==> src/rtl/reg_read_mux.sv <==
// Multi-port register file with one write port and NUM_RD registered read ports.
// Each read port returns data one clock after its request, with optional bypass and zero register.
module reg_read_mux #(
    parameter int DATA_W   = 32,
    parameter int ADDR_W   = 5,
    parameter int NUM_REGS = 32,
    parameter int NUM_RD   = 2,
    parameter bit ZERO_REG = 1'b1,
    parameter bit BYPASS   = 1'b1
) (
    input  logic                     clk,
    input  logic                     rst,
    input  logic [NUM_RD-1:0]        rd_en,
    input  logic [NUM_RD*ADDR_W-1:0] rd_adr,
    input  logic                     wr_en,
    input  logic [ADDR_W-1:0]        wr_adr,
    input  logic [DATA_W-1:0]        wr_data,
    output logic [NUM_RD*DATA_W-1:0] rd_data,
    output logic [NUM_RD-1:0]        rd_valid,
    output logic [NUM_RD-1:0]        rd_err
);

    // Array index width; the range check below guarantees the upper address bits are zero.
    localparam int              IDX_W     = $clog2(NUM_REGS);
    localparam logic [ADDR_W:0] REG_LIMIT = (ADDR_W + 1)'(NUM_REGS);

    // Full-width comparison, so addresses at or above NUM_REGS never alias a real register.
    function automatic logic in_range(input logic [ADDR_W-1:0] adr);
        return {1'b0, adr} < REG_LIMIT;
    endfunction

    function automatic logic is_zero_reg(input logic [ADDR_W-1:0] adr);
        return ZERO_REG && (adr == '0);
    endfunction

    logic [DATA_W-1:0] regs [NUM_REGS];
    logic              wr_accept;
    logic [IDX_W-1:0]  wr_idx;

    assign wr_accept = wr_en && in_range(wr_adr) && !is_zero_reg(wr_adr);
    assign wr_idx    = wr_adr[IDX_W-1:0];

    // NOTE: the storage array is reset because the register file must read as zero after reset;
    // this costs a reset net on every flop, which is accepted here.
    always_ff @(posedge clk or posedge rst) begin
        if (rst) begin
            for (int i = 0; i < NUM_REGS; i++) begin
                regs[i] <= '0;
            end
        end else if (wr_accept) begin
            // NOTE: non-blocking assignment so every read below sees the pre-edge contents.
            regs[wr_idx] <= wr_data;
        end
    end

    for (genvar p = 0; p < NUM_RD; p++) begin : g_port
        logic [ADDR_W-1:0] adr;
        logic [IDX_W-1:0]  idx;
        logic [DATA_W-1:0] data_nxt;
        logic              err_nxt;
        logic [DATA_W-1:0] data_q;
        logic              err_q;
        logic              valid_q;

        assign adr = rd_adr[p*ADDR_W +: ADDR_W];
        assign idx = adr[IDX_W-1:0];

        always_comb begin
            // NOTE: defaults first so every path assigns both outputs and no latch is inferred.
            data_nxt = '0;
            err_nxt  = 1'b0;
            if (!in_range(adr)) begin
                err_nxt = 1'b1;
            end else if (is_zero_reg(adr)) begin
                data_nxt = '0;
            end else if (BYPASS && wr_accept && (wr_adr == adr)) begin
                data_nxt = wr_data;
            end else begin
                data_nxt = regs[idx];
            end
        end

        // Data and error hold between reads; valid is a one-cycle pulse per accepted read.
        always_ff @(posedge clk or posedge rst) begin
            if (rst) begin
                data_q  <= '0;
                err_q   <= 1'b0;
                valid_q <= 1'b0;
            end else if (rd_en[p]) begin
                data_q  <= data_nxt;
                err_q   <= err_nxt;
                valid_q <= 1'b1;
            end else begin
                valid_q <= 1'b0;
            end
        end

        assign rd_data[p*DATA_W +: DATA_W] = data_q;
        assign rd_err[p]                   = err_q;
        assign rd_valid[p]                 = valid_q;
    end

endmodule

==> config.mk <==
export PLATFORM = ihp-sg13g2
export DESIGN_NAME = reg_read_mux
export DESIGN_NICKNAME = d
export VERILOG_FILES = /design/src/rtl/reg_read_mux.sv
export SDC_FILE = /design/constraint.sdc
export NUM_CORES = 2
export LEC_CHECK = 0
export ABC_CLOCK_PERIOD_IN_PS = 25000
export BUFFER_PORTS_ARGS = -buffer_cell sg13g2_buf_2
export CAP_MARGIN = 10
export CORE_MARGIN = 20
export CORE_UTILIZATION = 40
export CTS_BUF_LIST = sg13g2_buf_8
export CTS_CLUSTER_SIZE = 6
export DETAILED_ROUTE_END_ITERATION = 8
export PLACE_DENSITY = 0.61
export SKIP_CTS_REPAIR_TIMING = 1
export SLEW_MARGIN = 5
export SYNTH_ARGS = -nofsm -noshare
export SYNTH_HDL_FRONTEND = slang
export SYNTH_SLANG_ARGS = --single-unit
==> constraint.sdc <==
create_clock -name clk -period 25 [get_ports clk]
set_input_delay 2.5 -clock clk [delete_from_list [all_inputs] [get_ports clk]]
set_output_delay 2.5 -clock clk [all_outputs]
set_load 0.02 [all_outputs]
## Word level (Yosys, flattened, before mapping)

Index checks and enable logic that the tools add are counted.

- Order comparisons: 4
- Bitwise operators: 3
- Multiplexer cells: 15
- Reductions and logical operators: 8
- Eq/ne operators: 2

Operator list:

| operator | number |
|---|---|
| bitwise mux 1024 bit | 1 |
| binary-select mux 32 bit (select 5 bit) | 2 |
| two-way mux 32 bit | 9 |
| demux 32 bit (select 5 bit) | 1 |
| greater-or-equal comparator 6 bit (second input constant) | 3 |
| NOT 5 -> 6 bit | 3 |
| logical NOT 5 bit | 3 |
| == test 5 bit | 2 |
| less-than comparator 6 x 1 -> 1 bit (second input constant) | 1 |
| logical AND 1 bit | 4 |
| two-way mux 1 bit | 2 |
| logical NOT 1 bit | 1 |

- Logic and storage cells: 68
- Output and inout bits: 68
- Register bits after elaboration: 1090
- Bits of input ports: 52

## Longest topological paths before layout

- Depth after elaboration: 6
- Gate-level depth with buffers: 10

## Worst setup path before layout

No wires, ideal clock.

- Path type: input port to flip-flop
- Start point: input port rd_adr[2]
- End point: register g_port[0].data_q[12]
- Data required time: 24.878 ns
- Buffers on the path: 3
- Library setup time: 0.122 ns
- Arrival: 3.409 ns
- Stages: 7
- Setup slack: 21.469 ns
- Cells stage by stage: buf_8 > buf_4 > buf_2 > mux4_1 > a22oi_1 > and3_1 > o21ai_1

- Word-level cells in the longest chain between the ends: 6
- Elaborated cells between the ends (all ways): 9
- Classes of those cells: 1 x eq/ne; 5 x mux; 1 x bitwise; 2 x reduce/logical

Ends and longest elaborated chain:

| item | line | source |
|---|---|---|
| start, declared | 14 | `input logic [NUM_RD*ADDR_W-1:0] rd_adr,` |
| NOT 5 -> 6 bit (not written as such) | 79 | `data_nxt = regs[idx];` |
| binary-select mux 32 bit (select 5 bit) | 79 |  |
| two-way mux 32 bit (not written as such) (2 in series) | 79 |  |
| two-way mux 32 bit | 76 | `end else if (BYPASS && wr_accept && (wr_adr == adr)) begin` |
| two-way mux 32 bit * | 74 | `end else if (is_zero_reg(adr)) begin` |
| end signal, assigned | 90 | `data_q <= data_nxt;` |
| end, declared | 61 | `logic [DATA_W-1:0] data_q;` |

Mark *: on every way between the ends. The rest lies on a longest branch, timed or not. The select of a mux whose other input is x is not followed.
A chain may end at the register's enable or synchronous reset.

## Worst setup path in the final report

- Start point: input port rd_adr[5]
- End point: register g_port[1].data_q[22]

- Word-level cells in the longest chain between the ends: 6
- Elaborated cells between the ends (all ways): 9
- Classes of those cells: 1 x eq/ne; 5 x mux; 1 x bitwise; 2 x reduce/logical

Ends and longest elaborated chain:

| item | line |
|---|---|
| NOT 5 -> 6 bit (not written as such) | 79 |
| binary-select mux 32 bit (select 5 bit) | 79 |
| two-way mux 32 bit (not written as such) (2 in series) | 79 |
| two-way mux 32 bit | 76 |
| two-way mux 32 bit * | 74 |
| end signal, assigned | 90 |
| end, declared | 61 |

Marked as above.

==> results.cfg <==
[min_path]
hold_end = regs[689]
hold_start = regs[689]
hold_class = flip-flop to flip-flop
worstHoldPathCells = 1

[setup_path]
reg2reg_to = g_port[0].data_q[13]
path_max_fanout = 8
crit_slowest_cell = buf_1
critPathMaxStageDelay_ns = 0.38
crit_type = input port to flip-flop
cp_cell_sequence = buf_2, buf_1, buf_1, buf_1, buf_1, buf_1, buf_1, buf_1, buf_1, buf_1, mux4_1, nor2_1, o21ai_1, nand4_1, nand2_1
critPathRequiredTime_ns = 25.37
setup.worst_path.end_class = flip-flop
r2r_cells = 5
reg2reg_setup_slack_ns = 23.60
crit_buf_inv = 10
cp_top_family = buffers and inverters
critPathMostFrequentCell = buf_1
reg2reg_from = regs[397]
arrival_ns = 5.77
startpoint_type = input port

[timing]
finalSetupViolations = 0
hold_viol = 0
maxClockFrequency_mhz = 185
slew_viol_final = 0
drv_fanout = 1
rsz0062_at_grt = no
fin_crit_sh_pct = 21.6
fin_crit_ns = 5.41
finalSetupTns_ns = 0
worst_pin_slew_ns = 1.41
holdWs_ns = 0.328
clock_skew_ns = 0.0206
maxSlewHeadroom_pct = 43.8

[floorplanning]
start_util_pct = 40.5
die_width_microns = 548
design.core.area_sq_um = 255000
tap_cells = 0
die_height_microns = 548
io_pins = 120
rows = 133
die-area_sq_um = 300000

[synth]
yosysTopAreaCellShare_pct = 50.2
dominantRegCellSynth = dfrbpq_1
synth-seq-cells = 1058
synthCells = 4121
yosysWarnings = 1
avgSynthCellArea_sq_um = 25.0
synth-seq-area-share_pct = 50.2
synth.distinct_cells = 35
synth_area_leaders = dfrbpq_1 50%, mux2_1 20%, mux4_1 16%
synth_area_leader_cell = dfrbpq_1
netlist_area_sq_um = 103000

[routing]
drc = 0
drt_iter0_drc = 2818
via_count = 39100
wirelength_microns = 277000
ant_nets = 0
drt_pass1_iterations = 5
viasPerCell = 8.32
wire_per_inst_microns = 58.8

[pwr]
p_seq_share_pct = 61.3
pwr-share-comb_pct = 13.0
p_sw_uw = 912
peakVddDrop_mv = 0.717
swShare_pct = 19.4
p_per_area_nw_per_um2 = 42.8
p_int_uw = 3780
clkPwrFrac_pct = 25.8
leakage_uw = 9.82

[layout]
layout-drive-gt1-share_pct = 7.70
fillers = 14400
multi_input_area_sq_um = 45500
layout.nets = 4739
seqCellArea_sq_um = 51800
final_common_cell = mux2_1
layout_common_cells = 1,115 x mux2_1, 1,058 x dfrbpq_1, 737 x buf_1
final_cells = 4703
areaGrowthSynthToFinish_pct = 6.32

[global_routing]
grt_first_pass_wirelength_microns = 384000
antenna_found_initial = 5
grt_max_degree = 17
grt_usage_pct = 11.6
grt_pass1_vias = 40300
overflow = 0

[placed_design]
dp_cells = 4459
numPortBuffers = 117
dp_hpwl_microns = 207000
gp_congestion = 0.500

[clock_tree]
numCtsBuffers = 226
clk_latency_ns = 0.50
clock_sinks = 1058
ctsHtreeMaxLevel = 5
clkTransAtPathRegs_ns = 0.03
cts_tree = done
cts-root-buf = buf_8
cts_buffer_depth = 4

[run_status]
status = finished with violations
failed_checks = max-fanout violations

[flow_run]
cap_viol_max_count = 0
## worst max-delay path by stage
stage	startpoint	endpoint	slack (ns)	cells past startpoint
finish	rd_adr[5]	g_port[1].data_q[22]	19.59	15
global placement	rd_adr[5]	g_port[1].data_q[23]	19.17	14
detailed placement	rd_adr[5]	g_port[1].data_q[23]	19.14	14
global route	rd_adr[5]	g_port[1].data_q[22]	19.57	15
CTS	rd_adr[5]	g_port[1].data_q[23]	19.74	14
floorplan	rst	g_port[0].data_q[0]	4.58	1
## metal layers
layer	vias up	part of all wire (%)	wire, microns	GRT usage (%)
Metal5	-	0.17	459	0.0201
Metal4	47	5.2	14300	0.604
Metal3	1389	46	127000	19.2
Metal2	19800	49	135000	27.2
Metal1	17900	-	-	-
## worst register-to-register path, delay by kind of cell, from the launching register on
kind	cells	stage delay (ns)
compound gates	3	0.86
flops	1	0.20
mux	1	0.17
simple gates	1	0.07
## synth_stat cells (2+ instances only)
library cell,count
nand4_1,44
buf_2,182
and3_1,13
xor2_1,2
nand2_1,103
or3_1,3
or2_1,13
a221oi_1,33
nand3_1,93
inv_1,46
dfrbpq_1,1058
a21o_1,7
nor3_1,56
buf_4,128
buf_8,27
mux2_1,1115
and4_1,4
mux4_1,427
nor2_1,142
nand3b_1,10
a22oi_1,150
buf_16,4
a21oi_1,46
and2_1,7
nand2b_1,62
buf_1,176
xnor2_1,6
or4_1,4
o21ai_1,107
nor4_1,18
nor2b_1,31
## sequential cells by signal (all words and copies together), names as in the netlist
signal and cells:
g_port.valid_q 2, regs 992, g_port.data_q 64
## through the flow
stage                     util, %  power (uW)  instance area (sq um)  worst slack (ns)
final                        43.0        4700                 110000             19.59
after global routing         43.0        4810                 110000             19.57
after CTS                    43.0        4670                 110000             19.74
after detailed placement     40.8        3490                 104000             19.14
after global placement       40.8        3490                 104000             19.17
after floorplan                 -        3480                 103000              4.58
## layout make-up
cell class              count  share of cell area [%]
flip-flops and latches   1058                    47.2
multi-input cells        2498                    41.5
repair buffers            854                    5.84
clock buffers             241                    5.18
inverters                  47                   0.235
tie cells                   2                  0.0132
clock inverters             1                 0.00992
diodes                      2                 0.00992
## kinds of logic after synthesis
group / after synthesis / synth area share [%]
compound gates: 343 / 3.47
xor+xnor: 8 / 0.113
buf+inv: 564 / 5.68
flops: 1058 / 50.2
mux: 1542 / 35.4
other cells: 1 / 0.00703
simple gates: 605 / 5.14
## power groups by stage
stage	logic, uW	clock network (uW)	registers [uW]
after CTS	605	1190	2880
final	609	1210	2880
after detailed placement	601	0	2890
after floorplan	470	0	3010
after global routing	649	1260	2900
after global placement	597	0	2890
No activity file was read; power rests on OpenSTA's default activity.
